## src/rtl/ov7670_config_ctrl_if.sv

```systemverilog
// ov7670_config_ctrl_if
//   Write-request handshake between the OV7670 configuration sequencer and the
//   SCCB write master.
//   req   : one-cycle write request (sequencer -> master)
//   addr  : 8-bit camera register address, valid while req=1
//   data  : 8-bit register value, valid while req=1
//   ready : master idle; drops after accepting a request, returns when done
interface ov7670_config_ctrl_if;
  logic       req;
  logic [7:0] addr;
  logic [7:0] data;
  logic       ready;

  modport master (output req, output addr, output data, input ready);
  modport slave  (input req, input addr, input data, output ready);
endinterface

```

## src/rtl/ov7670_config_ctrl.sv

```systemverilog
// ov7670_config_ctrl
//   Writes the OV7670 register table through the SCCB write master, waits out
//   the soft reset and a number of settle frames, then enables pixel capture.
//   The table is re-run on a start pulse or whenever rgbmode changes, so the
//   camera output format always tracks rgbmode.
// Ports
//   clk        : system clock
//   rst        : synchronous, active-high reset
//   start      : one-cycle pulse, re-run the full configuration
//   rgbmode    : 1 = RGB444 table variant, 0 = YUV422 variant
//   vsync      : camera vsync (asynchronous, synchronised here)
//   sccb       : master side of the SCCB write handshake
//   busy       : configuration or settle in progress
//   cfg_done   : table written and settle elapsed
//   capture_en : enables the capture write path
//   err        : sticky ack-timeout flag, cleared by rst or a restart
module ov7670_config_ctrl #(
  parameter int unsigned c_rst_wait      = 1_000_000,
  parameter int unsigned c_ack_timeout   = 1024,
  parameter int unsigned c_settle_frames = 2,
  parameter int unsigned c_tbl_len       = 8
) (
  input  logic                        clk,
  input  logic                        rst,
  input  logic                        start,
  input  logic                        rgbmode,
  input  logic                        vsync,
  ov7670_config_ctrl_if.master        sccb,
  output logic                        busy,
  output logic                        cfg_done,
  output logic                        capture_en,
  output logic                        err
);

  typedef enum logic [2:0] {
    S_IDLE, S_REQ, S_ACK, S_XFER, S_DLY, S_SETTLE, S_DONE
  } state_t;

  // One shared counter serves the reset delay, the ack timeout and the
  // settle-frame count; it is cleared on every state entry.
  localparam int unsigned c_cnt_max0 = (c_rst_wait > c_ack_timeout) ? c_rst_wait : c_ack_timeout;
  localparam int unsigned c_cnt_max  = (c_cnt_max0 > c_settle_frames) ? c_cnt_max0 : c_settle_frames;
  localparam int unsigned c_cnt_w    = $clog2(c_cnt_max + 1);
  typedef logic [c_cnt_w-1:0] cnt_t;

  state_t     state, state_nxt;
  logic [2:0] idx;
  logic       rgb_lat;
  logic       restart_pend;
  cnt_t       cnt;
  logic [2:0] vs_sync;
  logic       vs_rise;
  logic       trig, restart_now, ack_tmo, issue;
  logic       done_nxt;
  logic [7:0] tbl_addr, tbl_data;

  assign vs_rise = vs_sync[1] & ~vs_sync[2];
  assign trig    = start | (rgb_lat != rgbmode);

  // Register table; index 0 is the COM7 soft reset.
  always_comb begin
    // NOTE: every always_comb output gets a default first so no path leaves it
    // unassigned, which would otherwise infer a latch.
    tbl_addr = 8'h00;
    tbl_data = 8'h00;
    case (idx)
      3'd0: begin tbl_addr = 8'h12; tbl_data = 8'h80; end
      3'd1: begin tbl_addr = 8'h12; tbl_data = rgb_lat ? 8'h04 : 8'h00; end
      3'd2: begin tbl_addr = 8'h8C; tbl_data = rgb_lat ? 8'h02 : 8'h00; end
      3'd3: begin tbl_addr = 8'h40; tbl_data = rgb_lat ? 8'hD0 : 8'hC0; end
      3'd4: begin tbl_addr = 8'h0C; tbl_data = 8'h04; end
      3'd5: begin tbl_addr = 8'h3E; tbl_data = 8'h1A; end
      3'd6: begin tbl_addr = 8'h72; tbl_data = 8'h22; end
      default: begin tbl_addr = 8'h73; tbl_data = 8'hF2; end
    endcase
  end

  // State register.
  always_ff @(posedge clk) begin
    // NOTE: sequential state is written with non-blocking assignments so every
    // flop samples pre-edge values regardless of process ordering.
    if (rst) state <= S_IDLE;
    else     state <= state_nxt;
  end

  // Next-state logic. A restart in a transaction-free state takes effect at
  // once; inside ACK/XFER it is deferred until the master returns to ready.
  always_comb begin
    state_nxt   = state;
    restart_now = 1'b0;
    ack_tmo     = 1'b0;
    case (state)
      S_IDLE: state_nxt = S_REQ;
      S_REQ: begin
        if (trig || restart_pend) restart_now = 1'b1;
        else if (sccb.ready)      state_nxt   = S_ACK;
      end
      S_ACK: begin
        if (!sccb.ready) state_nxt = S_XFER;
        else if (cnt == cnt_t'(c_ack_timeout - 1)) begin
          ack_tmo   = 1'b1;
          state_nxt = S_REQ;
        end
      end
      S_XFER: begin
        if (sccb.ready) begin
          if (trig || restart_pend)               restart_now = 1'b1;
          else if (idx == 3'd0)                   state_nxt   = S_DLY;
          else if (idx == 3'(c_tbl_len - 1))      state_nxt   = S_SETTLE;
          else                                    state_nxt   = S_REQ;
        end
      end
      S_DLY: begin
        if (trig || restart_pend)                     restart_now = 1'b1;
        else if (cnt == cnt_t'(c_rst_wait - 1))       state_nxt   = S_REQ;
      end
      S_SETTLE: begin
        if (trig || restart_pend) restart_now = 1'b1;
        else if (vs_rise && cnt == cnt_t'(c_settle_frames - 1)) state_nxt = S_DONE;
      end
      S_DONE: begin
        if (trig || restart_pend) restart_now = 1'b1;
      end
      default: state_nxt = S_IDLE;
    endcase
    if (restart_now) state_nxt = S_REQ;
  end

  // Output decode: busy is direct; the rest are next values for registered outputs.
  always_comb begin
    busy     = !(state inside {S_IDLE, S_DONE});
    issue    = (state == S_REQ) && (state_nxt == S_ACK);
    done_nxt = (state == S_DONE) && !restart_now;
  end

  // Datapath and registered outputs.
  always_ff @(posedge clk) begin
    if (rst) begin
      sccb.req     <= 1'b0;
      sccb.addr    <= 8'h00;
      sccb.data    <= 8'h00;
      cfg_done     <= 1'b0;
      capture_en   <= 1'b0;
      err          <= 1'b0;
      idx          <= 3'd0;
      rgb_lat      <= 1'b0;
      restart_pend <= 1'b0;
      cnt          <= '0;
      vs_sync      <= 3'b000;
    end else begin
      vs_sync    <= {vs_sync[1:0], vsync};
      sccb.req   <= issue;
      cfg_done   <= done_nxt;
      capture_en <= done_nxt;
      if (issue) begin
        sccb.addr <= tbl_addr;
        sccb.data <= tbl_data;
      end

      // Counter saturates instead of wrapping; SETTLE counts vsync edges only.
      if (state_nxt != state || restart_now)  cnt <= '0;
      else if (state == S_SETTLE) begin
        if (vs_rise) cnt <= cnt + cnt_t'(1);
      end
      else if (cnt != cnt_t'(c_cnt_max))      cnt <= cnt + cnt_t'(1);

      if (state == S_IDLE || restart_now) begin
        idx     <= 3'd0;
        rgb_lat <= rgbmode;
        err     <= 1'b0;
      end else begin
        if (ack_tmo) err <= 1'b1;
        if (state == S_XFER && state_nxt == S_REQ) idx <= idx + 3'd1;
        else if (state == S_DLY && state_nxt == S_REQ) idx <= 3'd1;
      end

      if (restart_now) restart_pend <= 1'b0;
      else if ((state == S_ACK || state == S_XFER) && trig) restart_pend <= 1'b1;
    end
  end

endmodule

```

## src/flat_wrapper.sv

```systemverilog
// flat-port wrapper written by rule: the top's interface ports become plain ports
module ov7670_config_ctrl_flat 
#(
  parameter int unsigned c_rst_wait      = 1_000_000,
  parameter int unsigned c_ack_timeout   = 1024,
  parameter int unsigned c_settle_frames = 2,
  parameter int unsigned c_tbl_len       = 8
)
  (clk, rst, start, rgbmode, vsync, busy, cfg_done, capture_en, err, sccb_req, sccb_addr, sccb_data, sccb_ready);
  ov7670_config_ctrl_if sccb_i ();
  input  logic clk;
  input  logic rst;
  input  logic start;
  input  logic rgbmode;
  input  logic vsync;
  output logic busy;
  output logic cfg_done;
  output logic capture_en;
  output logic err;
  output wire logic [$bits(sccb_i.req)-1:0] sccb_req;
  output wire logic [$bits(sccb_i.addr)-1:0] sccb_addr;
  output wire logic [$bits(sccb_i.data)-1:0] sccb_data;
  input wire logic [$bits(sccb_i.ready)-1:0] sccb_ready;
  assign sccb_req = sccb_i.req;
  assign sccb_addr = sccb_i.addr;
  assign sccb_data = sccb_i.data;
  assign sccb_i.ready = sccb_ready;
  ov7670_config_ctrl #(.c_rst_wait(c_rst_wait), .c_ack_timeout(c_ack_timeout), .c_settle_frames(c_settle_frames), .c_tbl_len(c_tbl_len)) u_core (.clk(clk), .rst(rst), .start(start), .rgbmode(rgbmode), .vsync(vsync), .sccb(sccb_i), .busy(busy), .cfg_done(cfg_done), .capture_en(capture_en), .err(err));
endmodule
```

## config.mk

```make
export PLATFORM = asap7
export DESIGN_NAME = ov7670_config_ctrl_flat
export DESIGN_NICKNAME = d
export VERILOG_FILES = /design/src/rtl/ov7670_config_ctrl_if.sv /design/src/rtl/ov7670_config_ctrl.sv /design/src/flat_wrapper.sv
export SDC_FILE = /design/constraint.sdc
export NUM_CORES = 1
export LEC_CHECK = 0
export ABC_CLOCK_PERIOD_IN_PS = 630
export BUFFER_PORTS_ARGS = -buffer_cell BUFx3_ASAP7_75t_R
export CAP_MARGIN = 15
export CORE_ASPECT_RATIO = 1.4
export CORE_MARGIN = 2
export CORE_UTILIZATION = 35
export CORNER = WC
export DETAILED_ROUTE_END_ITERATION = 6
export GPL_TIMING_DRIVEN = 1
export SKIP_CTS_REPAIR_TIMING = 1
export SLEW_MARGIN = 20
export SYNTH_ARGS = -nofsm -noshare
export SYNTH_HDL_FRONTEND = slang
export SYNTH_SLANG_ARGS = --single-unit
```

## constraint.sdc

```tcl
# times in ps, capacitances in fF
create_clock -name clk -period 630 [get_ports clk]
set_input_delay 63 -clock clk [delete_from_list [all_inputs] [get_ports clk]]
set_output_delay 63 -clock clk [all_outputs]
set_load 1 [all_outputs]
```

==> results of run 1 <==
[cells by family (layout without fill, tap and decap cells)]
kind of cell,after synthesis,after routing,synth area share
AO/OA/AOI/OAI,60,60,0.187
XOR/XNOR,14,14,0.0567
buffers and inverters,64,82,0.0984
flip-flops,47,47,0.344
other,1,1,0.00110
AND/OR/NAND/NOR,132,132,0.313
[final cells by class]
cell class                 count  area (um2)  share of cell area
tie                            1      0.0437            0.000982
multi-input combinational    206        22.2               0.498
clock buffer                   6       0.714              0.0160
tap                           92        2.68              0.0602
clock inverter                 2       0.423             0.00949
timing repair buffer          40        3.30              0.0740
inverter                      34        1.49              0.0334
sequential                    47        13.7               0.308
[sequential cells by signal, summed over array words and instances, names as in the netlist]
signal	cells
u_core.cfg_done	1
u_core.cnt	20
u_core.err	1
u_core.idx	3
u_core.restart_pend	1
u_core.rgb_lat	1
u_core.sccb.addr	6
u_core.sccb.data	7
u_core.sccb.req	1
u_core.state	3
u_core.vs_sync	3
[Yosys cell counts, types with 3 or more instances]
master,n
AND3x1_ASAP7_75t_R,22
OR3x1_ASAP7_75t_R,21
OR5x1_ASAP7_75t_R,4
AOI211x1_ASAP7_75t_R,4
AND5x1_ASAP7_75t_R,5
AND4x1_ASAP7_75t_R,18
OA21x2_ASAP7_75t_R,12
OAI21x1_ASAP7_75t_R,11
NAND2x1_ASAP7_75t_R,26
AO21x1_ASAP7_75t_R,10
OR2x2_ASAP7_75t_R,3
INVx1_ASAP7_75t_R,34
BUFx6f_ASAP7_75t_R,3
AND2x2_ASAP7_75t_R,10
BUFx2_ASAP7_75t_R,25
NAND3x1_ASAP7_75t_R,3
OR4x1_ASAP7_75t_R,10
XNOR2x2_ASAP7_75t_R,3
NOR2x1_ASAP7_75t_R,9
DFFHQNx1_ASAP7_75t_R,47
AO221x1_ASAP7_75t_R,3
XOR2x2_ASAP7_75t_R,10
OA211x2_ASAP7_75t_R,9
[per-layer routing]
metal  up-vias  track usage  wire (um)
M1        1141            -          -
M2        1502       0.0830        290
M3         114       0.0911        406
M4          24       0.0129         36
M5           0       0.0165         25
M6           0            0          0
M7           -            0          0
[power groups by stage]
stage | clock, mW | sequential (mW) | combinational, mW
floorplan | 0 | 0.0749 | 0.0134
global placement | 0 | 0.0749 | 0.0160
detailed placement | 0 | 0.0749 | 0.0160
CTS | 0.0441 | 0.0718 | 0.0161
global route | 0.0460 | 0.0719 | 0.0170
finish | 0.0432 | 0.0718 | 0.0161
[through the flow]
stage               cell area, um2  worst slack, ps
finish                        44.6             42.3
global route                  44.6             14.4
CTS                           44.4             40.7
detailed placement            43.3             45.3
global placement              43.3             51.9
floorplan                     39.9             89.6
[worst paths after layout]
check	start	depth (start not counted)	slack, ps	end
worst min register to register	u_core.vs_sync[0]	1	74	u_core.vs_sync[1]
worst max register to register	u_core.cnt[9]	7	42	u_core.cnt[13]
worst max-delay path	u_core.cnt[9]	7	42	u_core.cnt[13]
worst min-delay path	rst	3	22	u_core.sccb.data[1]
[critical path, stage by stage (launching register included)]
cell and delay, ps:
DFFHQNx1_ASAP7_75t_R 110, OR4x1_ASAP7_75t_R 76, OR5x1_ASAP7_75t_R 79, OR3x1_ASAP7_75t_R 59, AOI22x1_ASAP7_75t_R 41, NAND2x2_ASAP7_75t_R 23, XNOR2x1_ASAP7_75t_R 100, AND4x1_ASAP7_75t_R 75
==> results by stage, run 1 <==
Outcome:
- The run finished with clean final reports.

Worst setup path:
- The startpoint-to-endpoint class of the critical path is flop to flop.
- The kind of start point of the critical path is a flop.
- The required arrival time at the worst endpoint is 694 ps.
- The arrival time reported for the critical path endpoint is 652 ps.
- Of all nets on the critical path, the largest fanout is 20.
- The worst setup path is captured at a flop.

Hold path:
- The classification of the worst-slack hold path is input port to flop.

Pwr:
- The power share of the combinational group is 0.123.
- Of the total power, the clock network draws 0.330.
- The switching power total is 34.5 uW.
- The design draws 131 uW.
- For this design the static power due to leakage is 587 nW.
- Internal power comes to 96.1 uW.
- Of the total power, the share spent switching nets is 0.263.
- The worst-case IR drop observed on VDD is 0.00122 V.
- The share of total power dissipated in sequential elements is 0.548.
- The total power divided by cell area is 2940 nW/um2.

CTS:
- In this run, CTS created clock tree buffers numbering 5.
- The clock latency at the later pin of the worst-skew pair is 86 ps.
- The number of H-tree levels is 2.
- CTS saw 47 sinks.
- The clock tree from TritonCTS is built.
- After clock tree synthesis, the clock-pin slew on the worst setup and hold paths is 46 ps.
- The number of buffers on the longest clock path is 2.
- The cell at the root of the clock tree is BUFx4_ASAP7_75t_R.

STA:
- The share of the clock period used by the worst path after layout is 0.933.
- The time the worst path needs with I/O delays and setup is 588 ps.
- For the pin with the worst max-slew slack, the measured transition is 211 ps.
- The worst hold-check slack is 22.2 ps.
- Setup violations remaining at the end of the flow were counted as 0.
- Headroom to the max-slew limit came out at 0.342.
- Clock skew on the completed layout was measured at 6.03 ps.
- The count of pins over their slew limit is 0.
- The final number of hold-violating endpoints is 0.
- Static timing analysis puts the maximum clock frequency at 1700 MHz.
- Setup repair after global routing left no endpoint under its margin.
- The post-route setup TNS is 0 ps.

Yosys:
- The distinct cell type count of the synthesized netlist is 36.
- The area share of the largest cell type after synthesis is 0.344.
- The primary flip-flop cell chosen by synthesis mapping is DFFHQNx1_ASAP7_75t_R.
- In the post-synthesis netlist, the biggest area contributors are DFFHQNx1_ASAP7_75t_R 34%, NAND2x1_ASAP7_75t_R 5.7%, AND3x1_ASAP7_75t_R 4.8%.
- In the synthesized netlist, the number of instances is 318.
- The area of the mapped netlist is 39.9 um2.
- The register bit total from synthesis is 47.
- The post-synthesis average cell area is 0.125 um2.
- The post-synthesis net count is 324.
- The share of the Yosys chip area taken by registers is 0.344.
- In the synthesized netlist the async set-or-reset flop fraction comes to 0.
- The leading area contributor after synthesis is DFFHQNx1_ASAP7_75t_R.
- For this run, the number of Yosys warnings is 1.

Die:
- The die height is 16.6 um.
- The top-level I/O count is 27.
- The total number of placement rows is 46.
- The die covers 217 um2.
- The initial cell density of the core is 0.358.
- The die extent in x is 13.0 um.
- The core box area is 111 um2.

Drt:
- For this block, the initial DRC count from the detailed router was 69.
- After detailed routing, the average wire length per cell comes to 1.77 um.
- The via count is 2781.
- The first-pass iteration count of the detailed router is 4.
- For this block, the routed nets add up to 758 um of wire.
- The number of remaining DRC errors is 0.
- Dividing the detail-routed via count by the number of cells gives 6.50.
- The detail route stage leaves a number of antenna-violating nets equal to 0.

Finish:
- The utilization of the core after routing is 0.400.
- Leaving out fill and tap cells, the most frequent cells in the layout are 47 x DFFHQNx1_ASAP7_75t_R, 34 x INVx1_ASAP7_75t_R, 26 x NAND2x1_ASAP7_75t_R, 26 x BUFx3_ASAP7_75t_R, 22 x AND3x1_ASAP7_75t_R.
- In the final design database the tool counted 341 nets.
- The ratio of cells with drive above 1 in the final layout is 0.301.
- The repair_antennas step left the layout with diodes totalling 0.
- The number of filler instances in the final layout is 581.
- The leading cell type in the layout, fill and taps excluded is DFFHQNx1_ASAP7_75t_R.
- The non-filler instance count after layout is 428.
- The area added between synthesis and finish is 11.7%.

Placement:
- In this run the tool buffered the top-level ports with 25 buffer cells.
- Once placement completed, the tool counted placed cells totaling 418.
- The placed wire-length estimate is 589 um.
- The weighted congestion at the end of routability-driven global placement is 0.589.

GRT:
- Summed over all layers, the global routing overflow is 0.
- The number of global-route vias before repair is 2586.
- The pin count of the biggest net entering global routing is 21.
- The first-pass GRT wire length is 1.20 mm.
- In the global route stage, overall resource usage came out at 0.0423.

Flow run:
- The count of maximum capacitance violations is 0.
Note: power is estimated with default switching activity, not from simulation.
==> inputs of run 2 (changes only) <==
--- a/config.mk
+++ b/config.mk
@@ -5,7 +5,7 @@
 export SDC_FILE = /design/constraint.sdc
 export NUM_CORES = 1
 export LEC_CHECK = 0
-export ABC_CLOCK_PERIOD_IN_PS = 630
+export ABC_CLOCK_PERIOD_IN_PS = 690
 export BUFFER_PORTS_ARGS = -buffer_cell BUFx3_ASAP7_75t_R
 export CAP_MARGIN = 15
 export CORE_ASPECT_RATIO = 1.4
==> constraint.sdc (replaced) <==
# times in ps, capacitances in fF
create_clock -name clk -period 690 [get_ports clk]
set_input_delay 69 -clock clk [delete_from_list [all_inputs] [get_ports clk]]
set_output_delay 69 -clock clk [all_outputs]
set_load 1 [all_outputs]
==> results by stage, run 2 (same netlist as run 1, synthesis figures left out) <==
Outcome:
- The run finished with clean final reports.

Worst setup path:
- By startpoint and endpoint, the worst setup path is classified as flop to flop.
- The arrival time reported for the critical path endpoint is 669 ps.
- On the worst path, the slowest cell contributes a delay of 121 ps.
- The worst setup path is launched from a flop.
- Walking the worst path, the cells encountered are OR4x1 -> OR5x1 -> OR3x1 -> AOI22x1 -> NAND2x2 -> XNOR2x1 -> AND4x1.
- For the worst setup path, the data required time is 755 ps.
- The slowest cell on the critical path is DFFHQNx1_ASAP7_75t_R.
- STA classifies the critical path endpoint as a flop.
- The worst-path maximum fanout is 20.

GRT:
- The combined global-route utilization of all metal layers is 0.0430.
- The first-pass GRT wire length is 1.23 mm.
- The number of global-route vias before repair is 2666.
- Global routing finished with a remaining overflow of 0.
- Entering global routing, the biggest net connects 21 pins.

Drt:
- The count of antenna-violating nets left after detailed routing is 0.
- The first detailed-routing pass ran for 4 iterations.
- The via count is 2741.
- After detailed routing, the M4 layer carries 45 um of wire.
- The mean routed wirelength per cell is 1.80 um.
- For this block, the routed nets add up to 761 um of wire.
- After detailed routing, the wire length on M2 is 284 um.
- In this run, the number of DRC markers left after iteration 0 of detailed routing was 39.
- The total length of routed M3 wires is 403 um.
- The number of remaining DRC errors is 0.
- After detailed routing, the number of vias per cell comes to 6.50.

STA:
- Setup repair after global routing left no endpoint under its margin.
- Static timing analysis puts the maximum clock frequency at 1660 MHz.
- After routing, the total negative slack on setup checks comes to 0 ps.
- The clock period could shrink to 604 ps.
- The transition time at the pin with the least slew margin is 211 ps.
- The final number of hold-violating endpoints came to 0.
- The worst setup skew after layout is 6.12 ps.
- The minimum setup slack in the final design is 86.0 ps.
- The count of pins over their slew limit is 0.
- The worst slew slack as a fraction of its limit is 0.341.
- The number of endpoints failing setup at the final stage is 0.
- In the finished design, the share of the clock period the worst path needs comes to 0.875.

Placement:
- The number of I/O port buffers is 25.
- The setup slack at placement is 91.2 ps.
- The instance count after placement with tap cells included is 414.
- The congestion estimate from routability-driven global placement came to 0.575.
- Detailed placement finished with a half-perimeter wire length of 586 um.

Finish:
- Compared with the post-synthesis result, the final layout area differs by 10.1%.
- The ratio of cells with drive above 1 in the final layout is 0.288.
- The number of flip-flops in the largest register is 20.
- After filler insertion, the fill cell instance count of the layout stands at 580.
- In the final layout, the registers with the most flip-flops are u_core.cnt x20, u_core.sccb.data x7, u_core.sccb.addr x6.
- Registers take 13.7 um2.
- The library cell used most frequently in the layout, excluding fill and tap cells, is DFFHQNx1_ASAP7_75t_R.
- Leaving out fill and tap cells, the most frequent cells in the layout are 47 x DFFHQNx1_ASAP7_75t_R, 34 x INVx1_ASAP7_75t_R, 26 x NAND2x1_ASAP7_75t_R, 25 x BUFx3_ASAP7_75t_R, 22 x AND3x1_ASAP7_75t_R.
- The final antenna diode count is 0.
- The final layout contains 335 nets.
- The area of the multi-input gates is 22.2 um2.
- The non-filler instance count after layout is 422.
- The utilization of the core after routing is 0.394.
- Counting flops per register, the top entry is u_core.cnt.

Hold path:
- The path class of the tightest hold or removal check is input port to flop.

Pwr:
- The share of total power dissipated in the clock network is 0.331.
- The analysis attributes to net switching a power of 31.4 uW.
- After layout, the design draws a total of 120 uW.
- For this design the ratio of total power to cell area is 2720 nW/um2.
- Of the total power, combinational logic draws 0.119.
- IR analysis of the VDD net gives a maximum drop of 0.000948 V.
- The switching fraction of total power is 0.263.
- The total internal power is 87.6 uW.
- The share of total power dissipated in sequential elements is 0.550.
- The leakage power summed over all cells is 579 nW.

CTS:
- The H-tree was split into 2 levels.
- The TritonCTS buffer count is 5.
- The clock tree from TritonCTS is built.
- In this run the deepest clock path goes through 2 buffers.
- The clock latency at the later pin of the worst-skew pair is 86 ps.
- The cell at the root of the clock tree is BUFx4_ASAP7_75t_R.
- The clock sink total is 47.
- After clock tree synthesis, the clock-pin slew on the worst setup and hold paths is 44 ps.

Die:
- The total area inside the core boundary comes to 111 um2.
- In this run the count of I/O pins placed on the die edge is 27.
- The total number of placement rows is 46.
- In this run the horizontal extent of the chip is 13.0 um.
- The initial cell density of the core is 0.358.
- The floorplan step defined a die boundary enclosing 217 um2.
- The die height is 16.6 um.

Flow run:
- The count of maximum capacitance violations is 0.
==> run 2: cell types whose count changed in the layout (fill, tap and decap cells not counted) <==
cell	change
BUFx2_ASAP7_75t_R	-5
BUFx3_ASAP7_75t_R	-1
CKINVDCx5p33_ASAP7_75t_R	-1
INVx5_ASAP7_75t_R	-1
INVx6_ASAP7_75t_R	+2
==> run 2: through the flow <==
stage	hold WS (ps)	area, um2
floorplan	71.7	39.9
global placement	74.5	43.0
detailed placement	74.4	43.0
CTS	4.05	43.9
global route	0.697	43.9
finish	5.62	43.9
==> run 2: final timing paths <==
| check | to | cells after the start | startpoint | slack, ps |
|---|---|---|---|---|
| setup / recovery | u_core.cnt[13] | 7 | u_core.cnt[6] | 86 |
| setup reg to reg | u_core.cnt[13] | 7 | u_core.cnt[6] | 86 |
| hold / removal | u_core.vs_sync[0] | 2 | vsync | 6 |
| hold reg to reg | u_core.vs_sync[1] | 1 | u_core.vs_sync[0] | 69 |
==> run 2: area by class of cell <==
cell class              count  share of cell area
well taps                  92              0.0611
flip-flops and latches     47               0.312
multi-input cells         206               0.506
repair buffers             34              0.0647
clock buffers               6              0.0163
clock inverters             2             0.00531
inverters                  34              0.0339
tie cells                   1            0.000996
==> run 2: power by group through the flow <==
| stage | logic, mW | clock network (mW) | registers, mW |
|---|---|---|---|
| after global placement | 0.0143 | 0 | 0.0686 |
| final | 0.0143 | 0.0395 | 0.0658 |
| after detailed placement | 0.0143 | 0 | 0.0686 |
| after floorplan | 0.0122 | 0 | 0.0684 |
| after CTS | 0.0144 | 0.0406 | 0.0658 |
| after global routing | 0.0151 | 0.0424 | 0.0659 |
==> run 2: worst max-delay path, delay by kind of cell (launching register included) <==
family / cells / cell delay, ps
and+or+nand+nor: 5 / 317
AOI/OAI and AO/OA: 1 / 42
xor gates and xnor gates: 1 / 100
DFF: 1 / 121
==> run 2: metal layers <==
metal | up-vias | share of wire | GRT usage
M6 | 0 | 0 | 0
M2 | 1475 | 0.37 | 0.0839
M7 | - | 0 | 0
M5 | 0 | 0.037 | 0.0149
M1 | 1129 | - | -
M3 | 114 | 0.53 | 0.0941
M4 | 23 | 0.059 | 0.0138
==> inputs of run 3 (changes only) <==
--- a/config.mk
+++ b/config.mk
@@ -14,6 +14,7 @@
 export CORNER = WC
 export DETAILED_ROUTE_END_ITERATION = 6
 export GPL_TIMING_DRIVEN = 1
+export REMOVE_ABC_BUFFERS = 1
 export SKIP_CTS_REPAIR_TIMING = 1
 export SLEW_MARGIN = 20
 export SYNTH_ARGS = -nofsm -noshare
==> results by stage, run 3 (same netlist as run 1, synthesis figures left out) <==
Finish:
- The register with the most flip-flops in the final layout is u_core.cnt.
- After routing the design area is 44.5 um2.
- The library cell used most frequently in the layout, excluding fill and tap cells, is DFFHQNx1_ASAP7_75t_R.
- The ratio of cells with drive above 1 in the final layout is 0.290.
- The number of nets in the final layout is 336.
- The final antenna diode count is 0.
- The largest registers in the layout are u_core.cnt x20, u_core.sccb.data x7, u_core.sccb.addr x6.
- The finished layout holds 423 standard cells, fillers aside.
- The utilization of the core after routing is 0.399.
- In the layout the commonest cells are 47 x DFFHQNx1_ASAP7_75t_R, 34 x INVx1_ASAP7_75t_R, 26 x NAND2x1_ASAP7_75t_R, 25 x BUFx3_ASAP7_75t_R, 22 x AND3x1_ASAP7_75t_R.
- The area growth from synthesis to layout is 11.5%.
- The number of flip-flops in the largest register is 20.
- The number of filler instances in the final layout is 547.

Hold path:
- The classification of the worst-slack hold path is input port to flop.

GRT:
- The residual overflow from global routing is 0.
- Entering global routing, the biggest net connects 21 pins.
- The first-pass GRT wire length is 1.20 mm.
- For this run, the total global-route usage over all layers was measured as 0.0418.
- The number of global-route vias before repair came to 2541.

STA:
- The post-route setup TNS is 0 ps.
- The final number of hold-violating endpoints is 0.
- The worst pin sits at a relative slew slack of 0.335.
- Setup repair after global routing left no endpoint under its margin.
- Setup violations remaining at the end of the flow were counted as 0.
- The achievable clock frequency is 1650 MHz.
- The transition time at the pin with the least slew margin is 213 ps.
- Setup slack on the critical path of the routed design comes to 84.7 ps.
- The time the worst path needs with I/O delays and setup is 605 ps.
- Dividing the final minimum period by the clock period gives 0.877.
- The worst hold-check slack is 3.66 ps.
- The worst setup skew after layout is 7.40 ps.
- The count of pins over their slew limit was 0.

Die:
- The top-level I/O count is 27.
- The die extent in x is 13.0 um.
- After floorplanning, the core was divided into 46 placement rows.
- The initial utilization of the core area, before any placement, comes to 0.358.
- The floorplan step defined a core boundary enclosing 111 um2.
- The die is 16.6 um tall.
- The die area is 217 um2.

Drt:
- After detailed routing, the number of remaining DRC violations is 0.
- Once detail routing completed, the nets flagged for antenna violations numbered 0.
- The total length of routed M3 wires is 395 um.
- For this block, the initial DRC count from the detailed router was 75.
- After detailed routing, the total wire length is 755 um.
- After detailed routing, the average wire length per cell comes to 1.78 um.
- Before antenna repair, the detailed router went through 3 iterations.
- The via count is 2734.
- For this block, wires on M2 add up to 306 um.
- Detailed routing placed a total of 34 um of wire on M4.
- Using the TritonRoute via totals, the vias-per-cell ratio works out to 6.46.

Placement:
- The weighted congestion at the end of routability-driven global placement is 0.580.
- The placed wire-length estimate is 586 um.
- The placed instances occupy a cell area of 43.0 um2.
- Input and output buffers added on the ports amount to 25.
- The setup slack at placement is 87.0 ps.
- The instance count after placement with tap cells included is 414.

Pwr:
- The fraction of power consumed by sequential logic is 0.513.
- Total power for the finished layout comes to 128 uW.
- For this design the ratio of total power to cell area is 2890 nW/um2.
- The largest voltage drop on the vdd net is 0.000972 V.
- The power share of the combinational group is 0.112.
- The total internal power is 94.5 uW.
- Summed over all cells, the static leakage comes to 587 nW.
- The portion of total power attributed to the clock network is 0.376.
- Summed over all nets, the switching power comes to 33.2 uW.
- Of the total power, the share spent switching nets is 0.259.

CTS:
- The clock tree synthesis step divided the H-tree into 2 levels.
- Counting the buffers created by CTS gives 5.
- The clock-pin slew of the registers on the worst-case setup and hold paths is 48 ps.
- The clock tree from TritonCTS is built.
- Counting along the longest clock path gives a buffer depth of 2.
- The root buffer cell chosen for the clock tree is BUFx4_ASAP7_75t_R.
- The clock sink total is 47.
- The clock reaches the later pin of the worst-skew pair after 88 ps.

Worst setup path:
- The critical path contains buffers and inverters numbering 0 combined.
- The peak per-stage delay on the critical path is 121 ps.
- Among cell families on the critical path, the largest total delay comes from simple AND/OR/NAND/NOR gates.
- The arrival time reported for the critical path endpoint is 672 ps.
- The required arrival time at the worst endpoint is 757 ps.
- The signal on the critical path passes through OR4x1 -> OR5x1 -> OR3x1 -> AOI22x1 -> NAND2x2 -> XNOR2x1 -> AND4x1.
- The startpoint-to-endpoint class of the critical path is flop to flop.
- STA classifies the critical path startpoint as a flop.
- Among all stages on the critical path, the largest delay is contributed by DFFHQNx1_ASAP7_75t_R.
- The worst-path maximum fanout is 20.
- STA classifies the critical path endpoint as a flop.

Outcome:
- The run finished with clean final reports.

Flow run:
- Max-cap violations in this run came to 0.
## run 3: power by group through the flow
stage,Sequential [mW],Combinational [mW],Clock [mW]
floorplan,0.0687,0.00997,0
global placement,0.0686,0.0143,0
finish,0.0658,0.0143,0.0482
CTS,0.0658,0.0143,0.0487
detailed placement,0.0686,0.0143,0
global route,0.0659,0.0151,0.0507
## run 3: metal layers
| layer | vias up | share of wire | track usage |
|---|---|---|---|
| M3 | 92 | 0.52 | 0.0920 |
| M7 | - | 0 | 0 |
| M1 | 1132 | - | - |
| M2 | 1492 | 0.41 | 0.0847 |
| M6 | 0 | 0 | 0 |
| M5 | 0 | 0.026 | 0.0119 |
| M4 | 18 | 0.045 | 0.0117 |
## run 3: area by class of cell
| cell class | count | area [um2] | share of cell area |
|---|---|---|---|
| clock buffer | 6 | 0.948 | 0.0213 |
| clock inverter | 2 | 0.467 | 0.0105 |
| inverter | 34 | 1.49 | 0.0335 |
| multi-input combinational | 206 | 22.2 | 0.500 |
| sequential | 47 | 13.7 | 0.308 |
| tap | 92 | 2.68 | 0.0603 |
| tie | 1 | 0.0437 | 0.000984 |
| timing repair buffer | 35 | 2.92 | 0.0656 |
## run 3: worst paths after layout
kind | from | to | slack, ps | cells past startpoint
setup / recovery | u_core.cnt[6] | u_core.cnt[3] | 85 | 7
hold / removal | rst | u_core.sccb.data[1] | 4 | 2
setup reg to reg | u_core.cnt[6] | u_core.cnt[3] | 85 | 7
hold reg to reg | u_core.vs_sync[0] | u_core.vs_sync[1] | 68 | 1
